This run uses the ASAP7 PDK with modified .lib files. The gates' delay, capacitance and power values were changed, so the results differ from those of the original ASAP7. The other PDK files (.lef, .gds, wire RC) are unchanged.

<file path="src/rtl/pipelined_adder_pkg.sv">
// Shared defaults and the stage-register record for the pipelined adder.
package pipelined_adder_pkg;

  localparam int DEFAULT_WIDTH  = 32;
  localparam int DEFAULT_STAGES = 4;

  // Record data fields are sized for the widest supported adder; narrower
  // configurations keep the upper bits at zero.
  localparam int MAX_WIDTH = 128;

  typedef struct packed {
    logic                 valid;
    logic                 carry;
    logic                 ovf;
    logic                 sub;
    logic [MAX_WIDTH-1:0] a;
    logic [MAX_WIDTH-1:0] b;
    logic [MAX_WIDTH-1:0] sum;
  } stage_t;

endpackage

</file>
<file path="src/rtl/adder_segment.sv">
// SEG-bit combinational adder slice with carry in/out and signed overflow of its MSB.
module adder_segment
  import pipelined_adder_pkg::*;
#(
  parameter int SEG = 8
) (
  input  logic [SEG-1:0] a,
  input  logic [SEG-1:0] b,
  input  logic           c_in,
  output logic [SEG-1:0] sum,
  output logic           c_out,
  output logic           ovf
);

  assign {c_out, sum} = {1'b0, a} + {1'b0, b} + {{SEG{1'b0}}, c_in};
  assign ovf = (a[SEG-1] == b[SEG-1]) && (sum[SEG-1] != a[SEG-1]);

endmodule

</file>
<file path="src/rtl/pipelined_adder.sv">
// Carry-skewed pipelined adder/subtractor with valid/ready flow control per stage.
module pipelined_adder
  import pipelined_adder_pkg::*;
#(
  parameter int WIDTH  = DEFAULT_WIDTH,
  parameter int STAGES = DEFAULT_STAGES
) (
  input  logic             clk,
  input  logic             rst_n,
  input  logic             in_valid,
  output logic             in_ready,
  input  logic [WIDTH-1:0] a,
  input  logic [WIDTH-1:0] b,
  input  logic             c_in,
  input  logic             sub,
  output logic             out_valid,
  input  logic             out_ready,
  output logic [WIDTH-1:0] sum,
  output logic             c_out,
  output logic             ovf
);

  localparam int SEG = WIDTH / STAGES;

  stage_t            stg [STAGES];
  logic [STAGES-1:0] valid;
  logic [STAGES-1:0] adv;
  logic [STAGES-1:0] load;

  // Advance decisions ripple back from the output so a full pipeline can
  // shift and accept in the same cycle.
  always_comb begin
    adv  = '0;
    load = '0;
    adv[STAGES-1] = valid[STAGES-1] && out_ready;
    for (int k = STAGES - 2; k >= 0; k--) begin
      adv[k] = valid[k] && (!valid[k+1] || adv[k+1]);
    end
    load[0] = in_valid && in_ready;
    for (int k = 1; k < STAGES; k++) begin
      load[k] = adv[k-1];
    end
  end

  assign in_ready  = !valid[0] || adv[0];
  assign out_valid = stg[STAGES-1].valid;
  assign sum       = stg[STAGES-1].sum[WIDTH-1:0];
  assign c_out     = stg[STAGES-1].carry;
  assign ovf       = stg[STAGES-1].ovf;

  for (genvar k = 0; k < STAGES; k++) begin : g_stage
    stage_t         src;
    stage_t         nxt;
    logic [SEG-1:0] b_eff;
    logic [SEG-1:0] seg_sum;
    logic           seg_cout;
    logic           seg_ovf;

    if (k == 0) begin : g_first
      // Subtraction is a + ~b + 1, so stage 0 forces its carry-in high.
      always_comb begin
        src            = '0;
        src.sub        = sub;
        src.carry      = sub ? 1'b1 : c_in;
        src.a[WIDTH-1:0] = a;
        src.b[WIDTH-1:0] = b;
      end
    end else begin : g_next
      assign src = stg[k-1];
    end

    assign b_eff = src.sub ? ~src.b[k*SEG +: SEG] : src.b[k*SEG +: SEG];
    assign valid[k] = stg[k].valid;

    adder_segment #(.SEG(SEG)) u_seg (
      .a     (src.a[k*SEG +: SEG]),
      .b     (b_eff),
      .c_in  (src.carry),
      .sum   (seg_sum),
      .c_out (seg_cout),
      .ovf   (seg_ovf)
    );

    always_comb begin
      nxt                     = src;
      nxt.valid               = 1'b1;
      nxt.carry               = seg_cout;
      nxt.ovf                 = seg_ovf;
      nxt.sum[k*SEG +: SEG]   = seg_sum;
    end

    always_ff @(posedge clk or negedge rst_n) begin
      if (!rst_n) begin
        stg[k] <= '0;
      end else if (load[k]) begin
        stg[k] <= nxt;
      end else if (adv[k]) begin
        stg[k].valid <= 1'b0;
      end
    end
  end

endmodule
</file>
<file path="config.mk">
export PLATFORM = asap7
export DESIGN_NAME = pipelined_adder
export DESIGN_NICKNAME = d
export VERILOG_FILES = /design/src/rtl/pipelined_adder_pkg.sv /design/src/rtl/adder_segment.sv /design/src/rtl/pipelined_adder.sv
export SDC_FILE = /design/constraint.sdc
export NUM_CORES = 1
export LEC_CHECK = 0
export ABC_AREA = 1
export CORE_MARGIN = 1.2
export CORE_UTILIZATION = 25
export CORNER = TC
export DETAILED_ROUTE_END_ITERATION = 8
export DONT_BUFFER_PORTS = 1
export GPL_ROUTABILITY_DRIVEN = 0
export HOLD_SLACK_MARGIN = 3.0
export PLACE_DENSITY_LB_ADDON = 0.2
export SETUP_SLACK_MARGIN = 40.0
export SLEW_MARGIN = 20
export SYNTH_ARGS = -nofsm -noshare
export SYNTH_HDL_FRONTEND = slang
export SYNTH_SLANG_ARGS = --single-unit
export TC_NLDM_LIB_FILES = /design/modified/asap7sc7p5t_AO_RVT_TT_nldm_211120.lib /design/modified/asap7sc7p5t_INVBUF_RVT_TT_nldm_220122.lib /design/modified/asap7sc7p5t_OA_RVT_TT_nldm_211120.lib /design/modified/asap7sc7p5t_SIMPLE_RVT_TT_nldm_211120.lib /design/modified/asap7sc7p5t_SEQ_RVT_TT_nldm_220123.lib
</file>
<file path="constraint.sdc">
# times in ps, capacitances in fF
create_clock -name clk -period 510 [get_ports clk]
set_input_delay 51 -clock clk [delete_from_list [all_inputs] [get_ports clk]]
set_output_delay 51 -clock clk [all_outputs]
set_load 2 [all_outputs]
</file>
<file path="asap7_excerpts/config.mk">
# Excerpt of asap7/config.mk
# A value set with ?= is a default, which the design's own settings replace.
export DONT_USE_CELLS          = *x1p*_ASAP7* *xp*_ASAP7*
export DONT_USE_CELLS          += SDF* ICG*
export IO_PLACER_H             ?= M4
export IO_PLACER_V             ?= M5
export MIN_ROUTING_LAYER       ?= M2
export MIN_CLK_ROUTING_LAYER   ?= M4
export MAX_ROUTING_LAYER       ?= M7
</file>
<file path="asap7_excerpts/tech.lef">
# Excerpt of asap7/lef/asap7_tech_1x_201209.lef
LAYER M1
  TYPE ROUTING ;
  DIRECTION VERTICAL ;
  PITCH 0.036 ;
  WIDTH 0.018 ;
END M1
LAYER M2
  TYPE ROUTING ;
  DIRECTION HORIZONTAL ;
  WIDTH 0.018 ;
  PITCH 0.045 0.036 ;
END M2
LAYER M3
  TYPE ROUTING ;
  DIRECTION VERTICAL ;
  PITCH 0.036 ;
  WIDTH 0.018 ;
END M3
LAYER M4
  TYPE ROUTING ;
  DIRECTION HORIZONTAL ;
  PITCH 0.048 ;
  WIDTH 0.024 ;
END M4
LAYER M5
  TYPE ROUTING ;
  DIRECTION VERTICAL ;
  PITCH 0.048 ;
  WIDTH 0.024 ;
END M5
LAYER M6
  TYPE ROUTING ;
  DIRECTION HORIZONTAL ;
  PITCH 0.064 ;
  WIDTH 0.032 ;
END M6
LAYER M7
  TYPE ROUTING ;
  DIRECTION VERTICAL ;
  PITCH 0.064 ;
  WIDTH 0.032 ;
  TYPE ROUTING ;
  DIRECTION VERTICAL ;
END M7
# Excerpt of asap7/lef/asap7sc7p5t_28_R_1x_220121a.lef
SITE asap7sc7p5t
  CLASS CORE ;
  SIZE 0.054 BY 0.270 ;
END asap7sc7p5t
</file>
<file path="asap7_excerpts/setRC.tcl">
# Excerpt of asap7/setRC.tcl
# kohm/um and fF/um, for estimates until the routed wires are extracted.
set_layer_rc -layer M2 -resistance 4.62311E-02 -capacitance 1.84542E-01
set_layer_rc -layer M3 -resistance 3.63251E-02 -capacitance 1.53955E-01
set_layer_rc -layer M4 -resistance 2.03083E-02 -capacitance 1.89434E-01
set_layer_rc -layer M5 -resistance 1.93005E-02 -capacitance 1.71593E-01
set_layer_rc -layer M6 -resistance 1.18619E-02 -capacitance 1.76146E-01
set_layer_rc -layer M7 -resistance 1.25311E-02 -capacitance 1.47030E-01
set_wire_rc -signal -resistance 3.23151E-02 -capacitance 1.73323E-01
set_wire_rc -clock -resistance 5.13971E-02 -capacitance 1.44549E-01
</file>
<file path="asap7_excerpts/modified/cells.lib">
/* modified .lib (not the original values) */
/* Excerpt of the modified library that the flow read. Cells: for some kinds of gate, the type with
   the most instances after synthesis (run 1). It also covers part of the worst setup path after
   synthesis (run 1). Some of that path's arcs have their delay table, with only the index points
   near the path's slews and loads. Of an arc's conditions, only those that set its delay on the
   path are kept. Further tables are examples, with their first few index points only. All files
   have the units and conditions of the first. Other cells, attributes and tables are omitted. */
/* /design/modified/asap7sc7p5t_AO_RVT_TT_nldm_211120.lib (modified) */
library (asap7sc7p5t_AO_RVT_TT_nldm_211120) {
  delay_model : table_lookup;
  capacitive_load_unit (1,ff);
  leakage_power_unit : "1pW";
  time_unit : "1ps";
  voltage_unit : "1V";
  input_threshold_pct_fall : 50;
  input_threshold_pct_rise : 50;
  nom_voltage : 0.7;
  output_threshold_pct_fall : 50;
  output_threshold_pct_rise : 50;
  slew_lower_threshold_pct_fall : 10;
  slew_lower_threshold_pct_rise : 10;
  slew_upper_threshold_pct_fall : 90;
  slew_upper_threshold_pct_rise : 90;
  lu_table_template (delay_template_7x7_x1) {
    variable_1 : input_net_transition;
    variable_2 : total_output_net_capacitance;
  }
  power_lut_template (power_template_7x7_x1) {
    variable_1 : input_transition_time;
    variable_2 : total_output_net_capacitance;
  }
  cell (AO21x1_ASAP7_75t_R) {
    area : 0.08748;
    leakage_power () {
      value : 196.559;
    }
    pin (Y) {
      direction : output;
      function : "(A1 * A2) + (B)";
      max_capacitance : 46.08;
      timing () {
        related_pin : "A1";
        timing_sense : positive_unate;
        timing_type : combinational;
        cell_rise (delay_template_7x7_x1) {
          index_1 ("5, 10");
          index_2 ("0.72, 1.44");
          values ( \
            "25.2427, 30.1972", \
            "26.92, 31.8722" \
          );
        }
      }
      internal_power () {
        related_pin : "B";
        when : "(!A1 * !A2)";
        rise_power (power_template_7x7_x1) {
          index_1 ("5, 10");
          index_2 ("0.72, 1.44");
          values ( \
            "0.108147, 0.112485", \
            "0.103696, 0.107789" \
          );
        }
      }
    }
    pin (A1) {
      direction : input;
      capacitance : 0.750634;
      rise_capacitance : 0.750634;
      fall_capacitance : 0.739097;
    }
    pin (A2) {
      direction : input;
      capacitance : 0.769527;
      rise_capacitance : 0.769527;
      fall_capacitance : 0.768973;
    }
    pin (B) {
      direction : input;
      capacitance : 0.770495;
      rise_capacitance : 0.762088;
      fall_capacitance : 0.770495;
    }
  }
}
/* /design/modified/asap7sc7p5t_INVBUF_RVT_TT_nldm_220122.lib (modified) */
library (asap7sc7p5t_INVBUF_RVT_TT_nldm_211120) {
  lu_table_template (delay_template_7x7_x1) {
    variable_1 : input_net_transition;
    variable_2 : total_output_net_capacitance;
  }
  cell (BUFx2_ASAP7_75t_R) {
    area : 0.0729;
    leakage_power () {
      value : 351.979;
    }
    pin (Y) {
      direction : output;
      function : "A";
      max_capacitance : 92.16;
      timing () {
        related_pin : "A";
        timing_sense : positive_unate;
        timing_type : combinational;
        cell_fall (delay_template_7x7_x1) {
          index_1 ("20, 40");
          index_2 ("5.76, 11.52, 23.04, 46.08");
          values ( \
            "28.1736, 36.7807, 53.3776, 86.4312", \
            "34.061, 42.6126, 59.1357, 92.107" \
          );
        }
      }
    }
    pin (A) {
      direction : input;
      capacitance : 0.635792;
      rise_capacitance : 0.635792;
      fall_capacitance : 0.635734;
    }
  }
  cell (INVx1_ASAP7_75t_R) {
    area : 0.04374;
    leakage_power () {
      value : 67.018;
    }
    pin (Y) {
      direction : output;
      function : "!A";
      max_capacitance : 46.08;
      timing () {
        related_pin : "A";
        timing_sense : negative_unate;
        timing_type : combinational;
        cell_fall (delay_template_7x7_x1) {
          index_1 ("40, 80, 160");
          index_2 ("1.44, 2.88, 5.76");
          values ( \
            "26.3774, 36.3831, 51.8725", \
            "35.1025, 49.131, 69.7709", \
            "46.2336, 65.6609, 94.3179" \
          );
        }
      }
    }
    pin (A) {
      direction : input;
      capacitance : 0.669522;
      rise_capacitance : 0.669522;
      fall_capacitance : 0.669219;
    }
  }
}
/* /design/modified/asap7sc7p5t_OA_RVT_TT_nldm_211120.lib (modified) */
library (asap7sc7p5t_OA_RVT_TT_nldm_211120) {
  lu_table_template (delay_template_7x7_x1) {
    variable_1 : input_net_transition;
    variable_2 : total_output_net_capacitance;
  }
  cell (OA21x2_ASAP7_75t_R) {
    area : 0.10206;
    leakage_power () {
      value : 337.862;
    }
    pin (Y) {
      direction : output;
      function : "(A1 * B) + (A2 * B)";
      max_capacitance : 92.16;
    }
    pin (A1) {
      direction : input;
      capacitance : 0.671168;
      rise_capacitance : 0.662045;
      fall_capacitance : 0.671168;
    }
    pin (A2) {
      direction : input;
      capacitance : 0.707718;
      rise_capacitance : 0.706548;
      fall_capacitance : 0.707718;
    }
    pin (B) {
      direction : input;
      capacitance : 0.692911;
      rise_capacitance : 0.692911;
      fall_capacitance : 0.683784;
    }
  }
  cell (OAI21x1_ASAP7_75t_R) {
    area : 0.11664;
    pin (Y) {
      direction : output;
      function : "(!A1 * !A2) + (!B)";
      max_capacitance : 46.08;
      timing () {
        related_pin : "A2";
        timing_sense : negative_unate;
        timing_type : combinational;
        cell_rise (delay_template_7x7_x1) {
          index_1 ("10, 20");
          index_2 ("0.72, 1.44, 2.88");
          values ( \
            "9.93726, 12.3547, 17.1557", \
            "12.0346, 14.6274, 19.4277" \
          );
        }
      }
    }
    pin (A1) {
      direction : input;
      capacitance : 1.346;
      rise_capacitance : 1.346;
      fall_capacitance : 1.32743;
    }
    pin (A2) {
      direction : input;
      capacitance : 1.15252;
      rise_capacitance : 1.15252;
      fall_capacitance : 1.15243;
    }
    pin (B) {
      direction : input;
      capacitance : 1.51333;
      rise_capacitance : 1.51075;
      fall_capacitance : 1.51333;
    }
  }
}
/* /design/modified/asap7sc7p5t_SIMPLE_RVT_TT_nldm_211120.lib (modified) */
library (asap7sc7p5t_SIMPLE_RVT_TT_nldm_211120) {
  lu_table_template (delay_template_7x7_x1) {
    variable_1 : input_net_transition;
    variable_2 : total_output_net_capacitance;
  }
  power_lut_template (power_template_7x7_x1) {
    variable_1 : input_transition_time;
    variable_2 : total_output_net_capacitance;
  }
  cell (AND2x2_ASAP7_75t_R) {
    area : 0.08748;
    leakage_power () {
      value : 226.177;
    }
    pin (Y) {
      direction : output;
      function : "(A * B)";
      max_capacitance : 92.16;
      timing () {
        related_pin : "A";
        timing_sense : positive_unate;
        timing_type : combinational;
        cell_rise (delay_template_7x7_x1) {
          index_1 ("5, 10");
          index_2 ("1.44, 2.88, 5.76");
          values ( \
            "30.6097, 36.2541, 46.0607", \
            "32.5177, 38.1451, 47.9895" \
          );
        }
      }
    }
    pin (A) {
      direction : input;
      capacitance : 0.512326;
      rise_capacitance : 0.512326;
      fall_capacitance : 0.498309;
    }
    pin (B) {
      direction : input;
      capacitance : 0.557901;
      rise_capacitance : 0.557586;
      fall_capacitance : 0.557901;
    }
  }
  cell (FAx1_ASAP7_75t_R) {
    area : 0.20412;
    leakage_power () {
      value : 286.455;
    }
    pin (CON) {
      direction : output;
      function : "(!A * !B) + (!A * !CI) + (!B * !CI)";
      max_capacitance : 46.08;
      timing () {
        related_pin : "CI";
        timing_sense : negative_unate;
        timing_type : combinational;
        when : "(!A * B)";
        cell_rise (delay_template_7x7_x1) {
          index_1 ("10, 20, 40, 80");
          index_2 ("0.72, 1.44");
          values ( \
            "19.8716, 25.6188", \
            "22.8594, 28.693", \
            "29.1879, 35.2281", \
            "38.0565, 46.1935" \
          );
        }
      }
    }
    pin (SN) {
      direction : output;
      function : "(A * B * !CI) + (A * !B * CI) + (!A * B * CI) + (!A * !B * !CI)";
      max_capacitance : 46.08;
    }
    pin (A) {
      direction : input;
      capacitance : 2.22889;
      rise_capacitance : 2.22441;
      fall_capacitance : 2.22889;
    }
    pin (B) {
      direction : input;
      capacitance : 2.43599;
      rise_capacitance : 2.43495;
      fall_capacitance : 2.43599;
    }
    pin (CI) {
      direction : input;
      capacitance : 1.82324;
      rise_capacitance : 1.82061;
      fall_capacitance : 1.82324;
    }
  }
  cell (NAND2x1_ASAP7_75t_R) {
    area : 0.08748;
    leakage_power () {
      value : 139.59;
    }
    pin (Y) {
      direction : output;
      function : "(!A) + (!B)";
      max_capacitance : 46.08;
      timing () {
        related_pin : "B";
        timing_sense : negative_unate;
        timing_type : combinational;
        cell_fall (delay_template_7x7_x1) {
          index_1 ("20, 40, 80");
          index_2 ("0.72, 1.44, 2.88");
          values ( \
            "16.141, 20.7119, 28.0382", \
            "20.3878, 26.7007, 36.604", \
            "25.2501, 33.7929, 47.4322" \
          );
        }
      }
    }
    pin (A) {
      direction : input;
      capacitance : 1.02979;
      rise_capacitance : 1.02979;
      fall_capacitance : 0.99213;
    }
    pin (B) {
      direction : input;
      capacitance : 1.02994;
      rise_capacitance : 1.0284;
      fall_capacitance : 1.02994;
    }
  }
  cell (NOR2x1_ASAP7_75t_R) {
    area : 0.08748;
    leakage_power () {
      value : 98.4754;
    }
    pin (Y) {
      direction : output;
      function : "(!A * !B)";
      max_capacitance : 46.08;
      timing () {
        related_pin : "A";
        timing_sense : negative_unate;
        timing_type : combinational;
        cell_rise (delay_template_7x7_x1) {
          index_1 ("5, 10, 20");
          index_2 ("0.72, 1.44");
          values ( \
            "14.1491, 18.4264", \
            "16.4414, 20.7524", \
            "20.0809, 24.8779" \
          );
        }
      }
      internal_power () {
        related_pin : "B";
        rise_power (power_template_7x7_x1) {
          index_1 ("5, 10");
          index_2 ("0.72, 1.44, 2.88");
          values ( \
            "0.173342, 0.176739, 0.17918", \
            "0.167846, 0.173073, 0.174523" \
          );
        }
      }
    }
    pin (A) {
      direction : input;
      capacitance : 0.991346;
      rise_capacitance : 0.954106;
      fall_capacitance : 0.991346;
    }
    pin (B) {
      direction : input;
      capacitance : 1.00701;
      rise_capacitance : 1.00701;
      fall_capacitance : 1.00456;
    }
  }
  cell (OR3x1_ASAP7_75t_R) {
    area : 0.08748;
    leakage_power () {
      value : 212.391;
    }
    pin (Y) {
      direction : output;
      function : "(A) + (B) + (C)";
      max_capacitance : 46.08;
      timing () {
        related_pin : "A";
        timing_sense : positive_unate;
        timing_type : combinational;
        cell_rise (delay_template_7x7_x1) {
          index_1 ("5, 10");
          index_2 ("0.72, 1.44");
          values ( \
            "18.2274, 22.42", \
            "20.5231, 24.7078" \
          );
        }
      }
    }
    pin (A) {
      direction : input;
      capacitance : 0.792622;
      rise_capacitance : 0.792622;
      fall_capacitance : 0.789812;
    }
    pin (B) {
      direction : input;
      capacitance : 0.741103;
      rise_capacitance : 0.725936;
      fall_capacitance : 0.741103;
    }
    pin (C) {
      direction : input;
      capacitance : 0.741486;
      rise_capacitance : 0.724904;
      fall_capacitance : 0.741486;
    }
  }
  cell (TIEHIx1_ASAP7_75t_R) {
    area : 0.04374;
    leakage_power () {
      value : 1.62214;
    }
    pin (H) {
      direction : output;
      function : "1";
    }
  }
  cell (XOR2x2_ASAP7_75t_R) {
    area : 0.16038;
    leakage_power () {
      value : 323.048;
    }
    pin (Y) {
      direction : output;
      function : "(A * !B) + (!A * B)";
      max_capacitance : 92.16;
      timing () {
        related_pin : "A";
        timing_sense : positive_unate;
        timing_type : combinational;
        when : "!B";
        cell_fall (delay_template_7x7_x1) {
          index_1 ("40, 80, 160");
          index_2 ("1.44, 2.88");
          values ( \
            "38.4079, 42.1311", \
            "48.7052, 52.6092", \
            "62.7682, 67.0319" \
          );
        }
      }
    }
    pin (A) {
      direction : input;
      capacitance : 1.26155;
      rise_capacitance : 1.14963;
      fall_capacitance : 1.26155;
    }
    pin (B) {
      direction : input;
      capacitance : 1.33168;
      rise_capacitance : 1.33168;
      fall_capacitance : 1.32114;
    }
  }
}
/* /design/modified/asap7sc7p5t_SEQ_RVT_TT_nldm_220123.lib (modified) */
library (asap7sc7p5t_SEQ_RVT_TT_nldm_220123) {
  lu_table_template (delay_template_7x7) {
    variable_1 : input_net_transition;
    variable_2 : total_output_net_capacitance;
  }
  power_lut_template (passive_power_template_7x1) {
    variable_1 : input_transition_time;
  }
  cell (DFFASRHQNx1_ASAP7_75t_R) {
    area : 0.37908;
    leakage_power () {
      value : 378.007;
    }
    pin (QN) {
      direction : output;
      function : "IQN";
      max_capacitance : 46.08;
      timing () {
        related_pin : "CLK";
        timing_sense : non_unate;
        timing_type : rising_edge;
        cell_fall (delay_template_7x7) {
          index_1 ("5, 10");
          index_2 ("0.72, 1.44, 2.88");
          values ( \
            "56.5016, 62.7836, 72.5934", \
            "58.35, 64.6465, 74.461" \
          );
        }
      }
    }
    pin (CLK) {
      direction : input;
      capacitance : 0.453641;
      rise_capacitance : 0.453641;
      fall_capacitance : 0.451874;
      internal_power () {
        when : "(!D * !RESETN * !SETN * !QN)";
        rise_power (passive_power_template_7x1) {
          index_1 ("5, 10, 20");
          values ( \
            "0.285705, 0.282596, 0.277374" \
          );
        }
      }
    }
    pin (D) {
      direction : input;
      capacitance : 0.550445;
      rise_capacitance : 0.550445;
      fall_capacitance : 0.54758;
    }
    pin (RESETN) {
      direction : input;
      capacitance : 0.724994;
      rise_capacitance : 0.724994;
      fall_capacitance : 0.722578;
    }
    pin (SETN) {
      direction : input;
      capacitance : 1.05786;
      rise_capacitance : 1.0557;
      fall_capacitance : 1.05786;
    }
    ff (IQN,IQNN) {
      clear : "!SETN";
      clocked_on : "CLK";
      next_state : "!D";
      preset : "!RESETN";
    }
  }
}
</file>
# results with the modified .lib
### Use of the excerpt's cells after synthesis (run 1)

Cells by type:

| library cell | number | area of all instances (um^2) |
|---|---|---|
| DFFASRHQNx1 | 188 | 71.267 |
| INVx1 | 148 | 6.474 |
| AO21x1 | 141 | 12.335 |
| NOR2x1 | 116 | 10.148 |
| NAND2x1 | 69 | 6.036 |
| OA21x2 | 59 | 6.022 |
| XOR2x2 | 57 | 9.142 |
| OAI21x1 | 46 | 5.365 |
| AND2x2 | 40 | 3.499 |
| BUFx2 | 23 | 1.677 |
| OR3x1 | 9 | 0.787 |
| FAx1 | 8 | 1.633 |
| TIEHIx1 | 1 | 0.044 |
| other types (18) | 78 | 9.462 |
| total | 983 | 143.890 |

### Cell delays on the worst setup path before layout (run 1)

No wires, ideal clock.

| start of the path | value |
|---|---|
| path type | register -> register |
| clock arrival at the launching flip-flop | 0.0 ps |

Arcs:

| library cell | arc | edge in and out | input transition (ps) | output load (fF) | arc delay (ps) |
|---|---|---|---|---|---|
| DFFASRHQNx1 | CLK to QN | rise to fall | 0.0 | 0.64 | 53.9 |
| BUFx2 | A to Y | fall to fall | 22.1 | 12.48 | 38.8 |
| XOR2x2 | A to Y | fall to fall | 40.2 | 1.82 | 39.5 |
| FAx1 | CI to CON | fall to rise | 14.0 | 1.38 | 26.3 |
| INVx1 | A to Y | rise to fall | 46.7 | 3.28 | 40.8 |
| FAx1 | CI to CON | fall to rise | 47.0 | 0.67 | 30.3 |
| INVx1 | A to Y | rise to fall | 41.6 | 2.52 | 34.3 |
| NAND3x1 | C to Y | fall to rise | 38.6 | 3.43 | 59.8 |
| NAND2x1 | B to Y | rise to fall | 73.6 | 1.14 | 29.3 |
| XNOR2x2 | B to Y | fall to fall | 36.5 | 1.15 | 33.9 |
| OAI21x1 | A2 to Y | fall to rise | 11.6 | 0.55 | 9.7 |

| end of the path | value |
|---|---|
| arrival time | 396.6 ps |
| required time | 487.2 ps |
| setup slack | 90.6 ps |

# results with the modified .lib
==> impl_metrics.csv, run 1 <==
group,metric,value,unit
status,outcome,"complete, no violations",
routing,drc_errors,0,
routing,m4_length,148,um
timing,final_hold_viol_count,0,
flow_run,max-cap-violations,0,
routing,drt-vias-per-instance,5.93,
worst_setup_path,setup.worst_path.end_class,"register",
routing,routed.top_layer,"M5",
clock_tree,clock_latency,79,ps
synthesis,syn_area,144,sq um
timing,rsz0062_at_grt,"no",
synthesis,synth_compound_area_frac,0.176,
floorplan,initial_core_util,0.253,
timing,relSlewSlack,0.400,
routing,drtIter0Drc,158,
synthesis,ys_types,31,
routing,wl,2.88,mm
synthesis,yosysMostFrequentCell,"DFFASRHQNx1",
synthesis,yosysSeqAreaShare,0.495,
synthesis,syn-instance-count,983,
global_routing,grt_start_max_net_pins,189,
timing,setup_viol,0,
finish,layout.area.seq,71.3,sq um
placed_design,portBuffers,0,
floorplan,ios,106,
placed_design,postPlaceCellArea,155,sq um
floorplan,core_area,568,sq um
synthesis,synth.cells.most_frequent,"188 x DFFASRHQNx1, 148 x INVx1, 141 x AO21x1, 116 x NOR2x1, 69 x NAND2x1",
clock_tree,cts_tree,"done",
synthesis,yosys.area_share.xor_xnor,0.0825,
routing,ant_nets,0,
routing,drt-m2-wl,1.31,mm
timing,fmax,2230,MHz
pwr,ir_drop,5.01,mV
worst_setup_path,crit_path_start_kind,"register",
synthesis,synth_comb_area_leader,"compound AO/OA/AOI/OAI gates",
worst_setup_path,worstPathCellList,"INVx1 -> OA21x2 -> NOR2x2 -> NAND2x2 -> OAI21x1 -> INVx4 -> BUFx10 -> NOR2x1 -> AO21x1 -> BUFx2",
finish,num_antenna_cells,0,
finish,area_delta_synth_final,19.5,%
finish,fin_util,0.303,
synthesis,synth_area_leaders,"DFFASRHQNx1 50%, AO21x1 8.6%, NOR2x1 7.1%",
clock_tree,cts_buffer_depth,2,
finish,final_layout_size_suffix_gt1_frac,0.273,
floorplan,die_x,26.4,um
worst_setup_path,worstPathArrival,517,ps
worst_setup_path,slowest_stage,"DFFASRHQNx1",
global_routing,overflow,0,
routing,wire_per_inst,1.97,um
timing,fin_crit_sh,0.879,
pwr,p_leak,184,nW
timing,tightest_slew,192,ps
synthesis,yosys_warnings,1,
synthesis,synth.avg_cell_area,0.146,sq um
synthesis,async_flop_share,1.00,
floorplan,die_height,26.4,um
pwr,p_per_area,16600,nW/um^2
placed_design,hpwl,2.02,mm
synthesis,synth_ff_type,"DFFASRHQNx1",
routing,firstDrtPassIters,3,
clock_tree,cts_root_buffer,"BUFx8",
floorplan,dieArea,696,sq um
synthesis,synth.largest_area_cell,"DFFASRHQNx1",
finish,final_cell_area,172,sq um
synthesis,synth_adder_area_share,0.0141,
worst_setup_path,critPathMaxFanout,36,
clock_tree,htreeDepth,4,
synthesis,ys_ff_latch,188,
global_routing,grt_pass1_wl,4.50,mm
timing,finalClockSkew,8.51,ps
worst_setup_path,max_stage_delay,83,ps
floorplan,rows,88,
finish,num-nets-final,1353,
hold_path,hold_class,"input pin to register",
timing,fin_crit,448,ps
synthesis,yosys.area_share.simple,0.158,
routing,wl_m3,1.31,mm
clock_tree,cts-buffers-inserted,17,
clock_tree,clock_sinks,188,
routing,routed-via-count,8677,
worst_setup_path,cp_data_required_time,579,ps
clock_tree,clk_pin_slew,13,ps
global_routing,first_global_vias,8056,
timing,slew_viol_final,0,
timing,tns,0,ps
finish,multiInputGateArea,61.9,sq um
global_routing,track_usage,0.0519,
worst_setup_path,path_class,"register to register",
synthesis,netlist.area_leader.share,0.495,
finish,fillCellCount,2708,
==> layer usage <==
metal,track usage,vias to the layer above
M7,0,-
M6,0,0
M4,0.0201,92
M2,0.125,4908
M5,0.0178,0
M1,-,3439
M3,0.0935,238
==> worst paths after layout <==
path	endpoint	cells after the start	slack [ps]	from
max in group asynchronous	g_stage[2].nxt[148]	6	317	rst_n
setup reg to reg	g_stage[1].nxt[158]	10	62	g_stage[3].src[387]
min in group asynchronous	sum[0]	5	21	rst_n
setup / recovery	g_stage[1].nxt[158]	10	62	g_stage[3].src[387]
hold reg to reg	g_stage[2].nxt[287]	1	61	g_stage[1].nxt[287]
hold / removal	g_stage[1].nxt[4]	3	11	a[4]
==> report_power, final <==
part	internal [mW]	leakage, nW	total (mW)	switching (mW)
logic	0.673	113	1.57	0.899
clock network	0.192	28.4	0.388	0.196
registers	0.767	42.5	0.889	0.123
total	1.63	184	2.85	1.22
==> placed cells by master, fill, tap and decap left out, drive strengths merged <==
master and instances:
NOR3 1, OA22 1, AO21 141, OR3 9, NOR2 117, OA31 1
OR2 3, NAND3 1, FA 8, NAND2 70, BUF 154, AND3 14
OAI21 46, OA21 59, XNOR2 17, TIEHI 188, MAJ 3, DFFASRHQN 188
XOR2 57, INV 160, OA211 1, AND2 41, AOI21 2, OAI22 6
==> stage by stage <==
step	hold WS, ps	cells	power [mW]	worst slack (ps)
floorplan	28.1	1170	2.28	90.6
global placement	46.0	1317	2.43	79.6
detailed placement	46.5	1317	2.44	75.8
CTS	4.07	1454	2.88	54.9
global route	4.96	1464	2.99	43.9
finish	10.6	1464	2.85	62.0
==> critical path, delay by kind of cell (launching register included) <==
family          cells  cell delay, ps
buf+inv             4             136
simple gates        3             102
compound gates      3              91
flops               1              83
==> cells by family after synthesis <==
group	count (synthesis)
fa+ha+maj	11
flops	188
buf+inv	196
simple gates	256
other cells	1
xor+xnor	74
compound gates	257
==> sequential cells by signal (all words and copies together) (netlist names) <==
| name | flops |
|---|---|
| g_stage.src | 6 |
| c_out | 1 |
| out_valid | 1 |
| ovf | 1 |
| sum | 32 |
| g_stage.nxt | 147 |
==> repair_timing <==
item	CTS	global route
hold endpoints to repair	242	3
hold buffers	105	3
setup buffers	0	4
endpoints found under the setup margin	0	14
==> cell type report <==
cell class | count | area share
flip-flops and latches | 188 | 0.414
multi-input cells | 598 | 0.360
repair buffers | 131 | 0.0655
tie cells | 188 | 0.0478
clock buffers | 23 | 0.0392
inverters | 151 | 0.0390
well taps | 176 | 0.0298
clock inverters | 9 | 0.00424
No activity file was read; power rests on OpenSTA's default activity.
==> inputs of run 2 (changes only) <==
--- a/config.mk
+++ b/config.mk
@@ -11,8 +11,7 @@
 export CORNER = TC
 export DETAILED_ROUTE_END_ITERATION = 8
 export DONT_BUFFER_PORTS = 1
-export GPL_ROUTABILITY_DRIVEN = 0
-export HOLD_SLACK_MARGIN = 3.0
+export HOLD_SLACK_MARGIN = 12.0
 export PLACE_DENSITY_LB_ADDON = 0.2
 export SETUP_SLACK_MARGIN = 40.0
 export SLEW_MARGIN = 20
# results with the modified .lib
==> run 2 against run 1 <==
  * Cell area rose by 0.34%
  * Power about the same
  * Critical endpoint unchanged
  * Clock-buffer cell count did not move
==> impl_metrics.csv, run 2 (synthesized netlist as in run 1, its figures left out) <==
group,metric,value,unit
clock_tree,cts_tree,"done",
routing,wl_m3,1.30,mm
global_routing,first_global_vias,8114,
pwr,ir_drop,5.00,mV
finish,num_antenna_cells,0,
floorplan,initial_core_util,0.253,
clock_tree,clock_sinks,188,
placed_design,postPlaceCellArea,155,sq um
floorplan,ios,106,
placed_design,portBuffers,0,
routing,drt-m2-wl,1.31,mm
timing,setup_viol,0,
floorplan,die_x,26.4,um
global_routing,grt_pass1_wl,4.51,mm
timing,tns,0,ps
routing,drt-vias-per-instance,5.93,
placed_design,dp.cells,1317,
routing,m4_length,150,um
global_routing,overflow,0,
finish,final_layout_size_suffix_gt1_frac,0.281,
finish,fin_util,0.304,
finish,mostFrequentLayoutCells,"188 x DFFASRHQNx1, 188 x TIEHIx1, 147 x INVx1",
clock_tree,clk_pin_slew,13,ps
worst_setup_path,cp_data_required_time,579,ps
worst_setup_path,crit_path_start_kind,"register",
placed_design,pre_cts_ws,75.8,ps
floorplan,die_height,26.4,um
floorplan,core_area,568,sq um
worst_setup_path,worstPathArrival,517,ps
routing,drtIter0Drc,171,
status,outcome,"complete, no violations",
finish,fin_cells,1477,
finish,final_cell_area,173,sq um
timing,tightest_slew,180,ps
timing,relSlewSlack,0.437,
clock_tree,cts_root_buffer,"BUFx8",
routing,wl,2.87,mm
clock_tree,clock_latency,79,ps
floorplan,dieArea,696,sq um
timing,rsz0062_at_grt,"no",
timing,fin_ws,61.6,ps
clock_tree,cts_buffer_depth,2,
timing,fin_crit_sh,0.879,
worst_setup_path,critPathMaxFanout,36,
routing,ant_nets,0,
timing,fin_crit,448,ps
placed_design,hpwl,2.02,mm
global_routing,grt_start_max_net_pins,189,
finish,largest_register_ffs,147,
finish,fillCellCount,2712,
global_routing,track_usage,0.0520,
pwr,p_per_area,16500,nW/um^2
pwr,p_leak,184,nW
clock_tree,htreeDepth,4,
routing,routed-via-count,8760,
timing,fmax,2230,MHz
flow_run,max-cap-violations,0,
placed_design,globalplace.congestion,0.534,
floorplan,rows,88,
worst_setup_path,path_class,"register to register",
worst_setup_path,setup.worst_path.end_class,"register",
timing,final_hold_viol_count,0,
finish,area_delta_synth_final,19.9,%
routing,drc_errors,0,
hold_path,hold_class,"input pin to asynchronous set/reset pin",
finish,num-nets-final,1366,
timing,finalClockSkew,8.45,ps
routing,firstDrtPassIters,4,
routing,wire_per_inst,1.95,um
clock_tree,cts-buffers-inserted,17,
timing,slew_viol_final,0,
-- run 2: layout make-up --
class | count | area, sq um | area share
sequential | 188 | 71.3 | 0.413
multi-input combinational | 598 | 61.9 | 0.359
timing repair buffer | 144 | 11.9 | 0.0687
tie | 188 | 8.22 | 0.0477
clock buffer | 23 | 6.74 | 0.0390
inverter | 151 | 6.71 | 0.0389
tap | 176 | 5.13 | 0.0297
clock inverter | 9 | 0.729 | 0.00422
-- run 2: what timing repair did --
item / 4_1_cts / 5_1_grt
hold endpoints to repair: 243 / 36
setup endpoints to repair: 0 / 14
hold buffers: 118 / 4
setup buffers: 0 / 4
-- run 2: layer usage --
metal  global-route usage  part of all wire  vias to the layer above
M5                 0.0176             0.037                        0
M3                 0.0938              0.45                      247
M6                      0                 0                        0
M4                 0.0201             0.052                       95
M1                      -                 -                     3465
M7                      0                 0                        -
M2                  0.125              0.46                     4953
-- run 2: worst max-delay path, stage by stage (launching register included) --
cell	delay [ps]
DFFASRHQNx1	83
INVx1	29
OA21x2	27
NOR2x2	21
NAND2x2	49
OAI21x1	22
INVx4	48
BUFx10	39
NOR2x1	33
AO21x1	43
BUFx2	20
-- run 2: worst paths after layout --
path | start | to | slack (ps) | cells after the start
worst max-delay path | g_stage[3].src[387] | g_stage[1].nxt[158] | 62 | 10
worst min-delay path | rst_n | sum[4] | 14 | 4
worst max register to register | g_stage[3].src[387] | g_stage[1].nxt[158] | 62 | 10
worst min register to register | g_stage[3].nxt[15] | g_stage[3].nxt[15] | 61 | 1
max in group asynchronous | rst_n | g_stage[1].nxt[147] | 312 | 6
min in group clk | out_ready | out_valid | 15 | 4
-- run 2: power by group --
| part | switching, mW | total, mW | internal, mW |
|---|---|---|---|
| combinational | 0.899 | 1.57 | 0.674 |
| clock | 0.196 | 0.388 | 0.192 |
| sequential | 0.123 | 0.889 | 0.767 |
| total | 1.22 | 2.85 | 1.63 |
-- run 2: stage by stage --
stage          power, mW  hold WS, ps
6_report            2.85         14.2
3_3_place_gp        2.43         46.0
3_5_place_dp        2.44         46.5
4_1_cts             2.88         12.1
2_1_floorplan       2.28         28.1
5_1_grt             2.99         12.1
==> inputs of run 3 (changes only) <==
--- a/config.mk
+++ b/config.mk
@@ -12,7 +12,7 @@
 export DETAILED_ROUTE_END_ITERATION = 8
 export DONT_BUFFER_PORTS = 1
 export HOLD_SLACK_MARGIN = 12.0
-export PLACE_DENSITY_LB_ADDON = 0.2
+export PLACE_DENSITY = 0.45
 export SETUP_SLACK_MARGIN = 40.0
 export SLEW_MARGIN = 20
 export SYNTH_ARGS = -nofsm -noshare
# results with the modified .lib
==> run 3 against run 2 <==
  * Fmax increased by 2.2%
  * Setup slack improved by 9.6 ps
  * First-iteration DRC count decreased by 42%
  * Power decreased by 0.16%
  * Largest power group unchanged
  * Critical path depth increased by 1
  * Final cell count decreased by 0.68%
  * Clock-buffer cell count decreased by 2
  * Sequential power about the same
==> impl_metrics.csv, run 3 (synthesized netlist as in run 1, its figures left out) <==
group,metric,value,unit
status,outcome,"complete, no violations",
timing,tightest_slew,210,ps
worst_setup_path,reg2reg_slack,71,ps
floorplan,dieArea,696,sq um
timing,fin_crit_sh,0.860,
pwr,p_per_area,16500,nW/um^2
worst_setup_path,worstPathArrival,507,ps
timing,finalClockSkew,13.8,ps
worst_setup_path,critPathMaxFanout,25,
routing,wl_m3,1.27,mm
worst_setup_path,crit_path_start_kind,"register",
global_routing,grt_pass1_wl,4.44,mm
hold_path,worstHoldStart,"b[12]",
worst_setup_path,r2r-end,"g_stage[1].nxt[142]",
routing,drtIter0Drc,99,
timing,whs,17.1,ps
worst_setup_path,max_stage_delay,83,ps
global_routing,overflow,0,
routing,wire_per_inst,1.91,um
clock_tree,cts_root_buffer,"BUFx8",
finish,final_cell_area,172,sq um
global_routing,first_global_vias,8161,
timing,rsz0062_at_grt,"no",
worst_setup_path,critPathMostFrequentCell,"BUFx6f",
floorplan,rows,88,
finish,fillCellCount,2674,
placed_design,globalplace.congestion,0.532,
pwr,ir_drop,3.53,mV
worst_setup_path,critPathTopFamily,"buffers and inverters",
routing,drt-m2-wl,1.27,mm
routing,m4_length,146,um
routing,drc_errors,0,
finish,multiInputGateArea,62.0,sq um
routing,firstDrtPassIters,3,
timing,tns,0,ps
floorplan,ios,106,
timing,final_hold_viol_count,0,
worst_setup_path,r2r_start,"g_stage[3].src[387]",
finish,final_layout_size_suffix_gt1_frac,0.275,
global_routing,grt_start_max_net_pins,176,
worst_setup_path,setup.worst_path.end_class,"register",
floorplan,die_x,26.4,um
placed_design,portBuffers,0,
floorplan,initial_core_util,0.253,
worst_setup_path,crit_buf_inv,5,
floorplan,die_height,26.4,um
placed_design,postPlaceCellArea,155,sq um
clock_tree,clock_sinks,188,
worst_setup_path,slowest_stage,"DFFASRHQNx1",
clock_tree,htreeDepth,4,
hold_path,min_to,"g_stage[1].nxt[140]",
finish,num-nets-final,1357,
timing,fin_crit,439,ps
timing,fmax,2280,MHz
worst_setup_path,worstPathCellList,"INVx1 -> OA21x2 -> NOR2x2 -> NAND2x2 -> BUFx6f -> OAI21x1 -> INVx4 -> BUFx6f -> NOR2x1 -> AO21x1 -> BUFx2",
timing,slew_viol_final,0,
clock_tree,cts_tree,"done",
flow_run,max-cap-violations,0,
clock_tree,clock_latency,80,ps
floorplan,core_area,568,sq um
routing,routed-via-count,8567,
worst_setup_path,worstRegToRegCells,11,
worst_setup_path,crit_cells,11,
finish,layout.area.seq,71.3,sq um
worst_setup_path,path_class,"register to register",
clock_tree,cts-buffers-inserted,17,
pwr,p_leak,183,nW
finish,largest_register_ffs,147,
timing,setup_viol,0,
finish,area_delta_synth_final,19.7,%
routing,routed.top_layer,"M5",
clock_tree,clk_pin_slew,13,ps
finish,num_antenna_cells,0,
hold_path,min_path_cells,3,
routing,ant_nets,0,
finish,mostFrequentLayoutCells,"188 x DFFASRHQNx1, 188 x TIEHIx1, 147 x INVx1",
routing,wl,2.80,mm
placed_design,dp.cells,1318,
worst_setup_path,cp_data_required_time,578,ps
timing,relSlewSlack,0.343,
global_routing,track_usage,0.0505,
finish,fin_cells,1467,
hold_path,hold_class,"input pin to register",
routing,drt-vias-per-instance,5.84,
placed_design,hpwl,2.01,mm
clock_tree,cts_buffer_depth,2,
-- run 3: changes by cell type in the layout (fill, tap and decap cells not counted), moves of 2 or more --
| cell | delta |
|---|---|
| BUFx2 | -8 |
| BUFx3 | -2 |
| INVx5 | +2 |
| INVx3 | -2 |
-- run 3: routing by layer --
metal	up-vias	GRT usage
M6	0	0
M2	4792	0.121
M1	3444	-
M3	243	0.0932
M5	0	0.0186
M4	88	0.0161
M7	-	0
-- run 3: worst max path at each step --
stage                             start  slack, ps             endpoint
global placement    g_stage[3].src[387]          6   g_stage[2].nxt[13]
finish              g_stage[3].src[387]         71  g_stage[1].nxt[142]
floorplan           g_stage[1].nxt[384]         91   g_stage[2].nxt[12]
CTS                 g_stage[3].src[387]         50   g_stage[2].nxt[13]
global route        g_stage[3].src[387]         49  g_stage[3].nxt[284]
detailed placement  g_stage[3].src[387]          9   g_stage[2].nxt[13]
-- run 3: worst reg2reg max path: cells and delay by family, from the launching register on --
kind,cells,stage delay [ps]
AO/OA/AOI/OAI,3,85
buffers and inverters,5,162
AND/OR/NAND/NOR,3,97
flip-flops,1,83
-- run 3: metrics by stage --
step,setup WS (ps),util,power [mW]
2_1_floorplan,90.6,-,2.28
3_3_place_gp,6.22,0.273,2.42
3_5_place_dp,9.12,0.273,2.43
4_1_cts,50.1,0.301,2.88
5_1_grt,49.2,0.303,2.98
6_report,71.2,0.303,2.85
-- run 3: report_power, final --
group          internal [mW]  switching [mW]  leakage [nW]
Sequential             0.766           0.121          42.5
Combinational          0.674           0.891           112
Clock                  0.193           0.201          28.5
Total                   1.63            1.21           183
-- run 3: what timing repair did --
action	in CTS	in global routing
gates cloned	0	0
setup buffers	0	2
pin swaps	0	2
endpoints found under the setup margin	15	15
hold endpoints to repair	243	29
hold buffers	112	2
-- run 3: layout make-up --
type,count,area share
Sequential cell,188,0.414
Multi-Input combinational cell,598,0.360
Timing Repair Buffer,135,0.0649
Tie cell,188,0.0477
Inverter,151,0.0391
Clock buffer,21,0.0383
Tap cell,176,0.0298
Clock inverter,10,0.00660
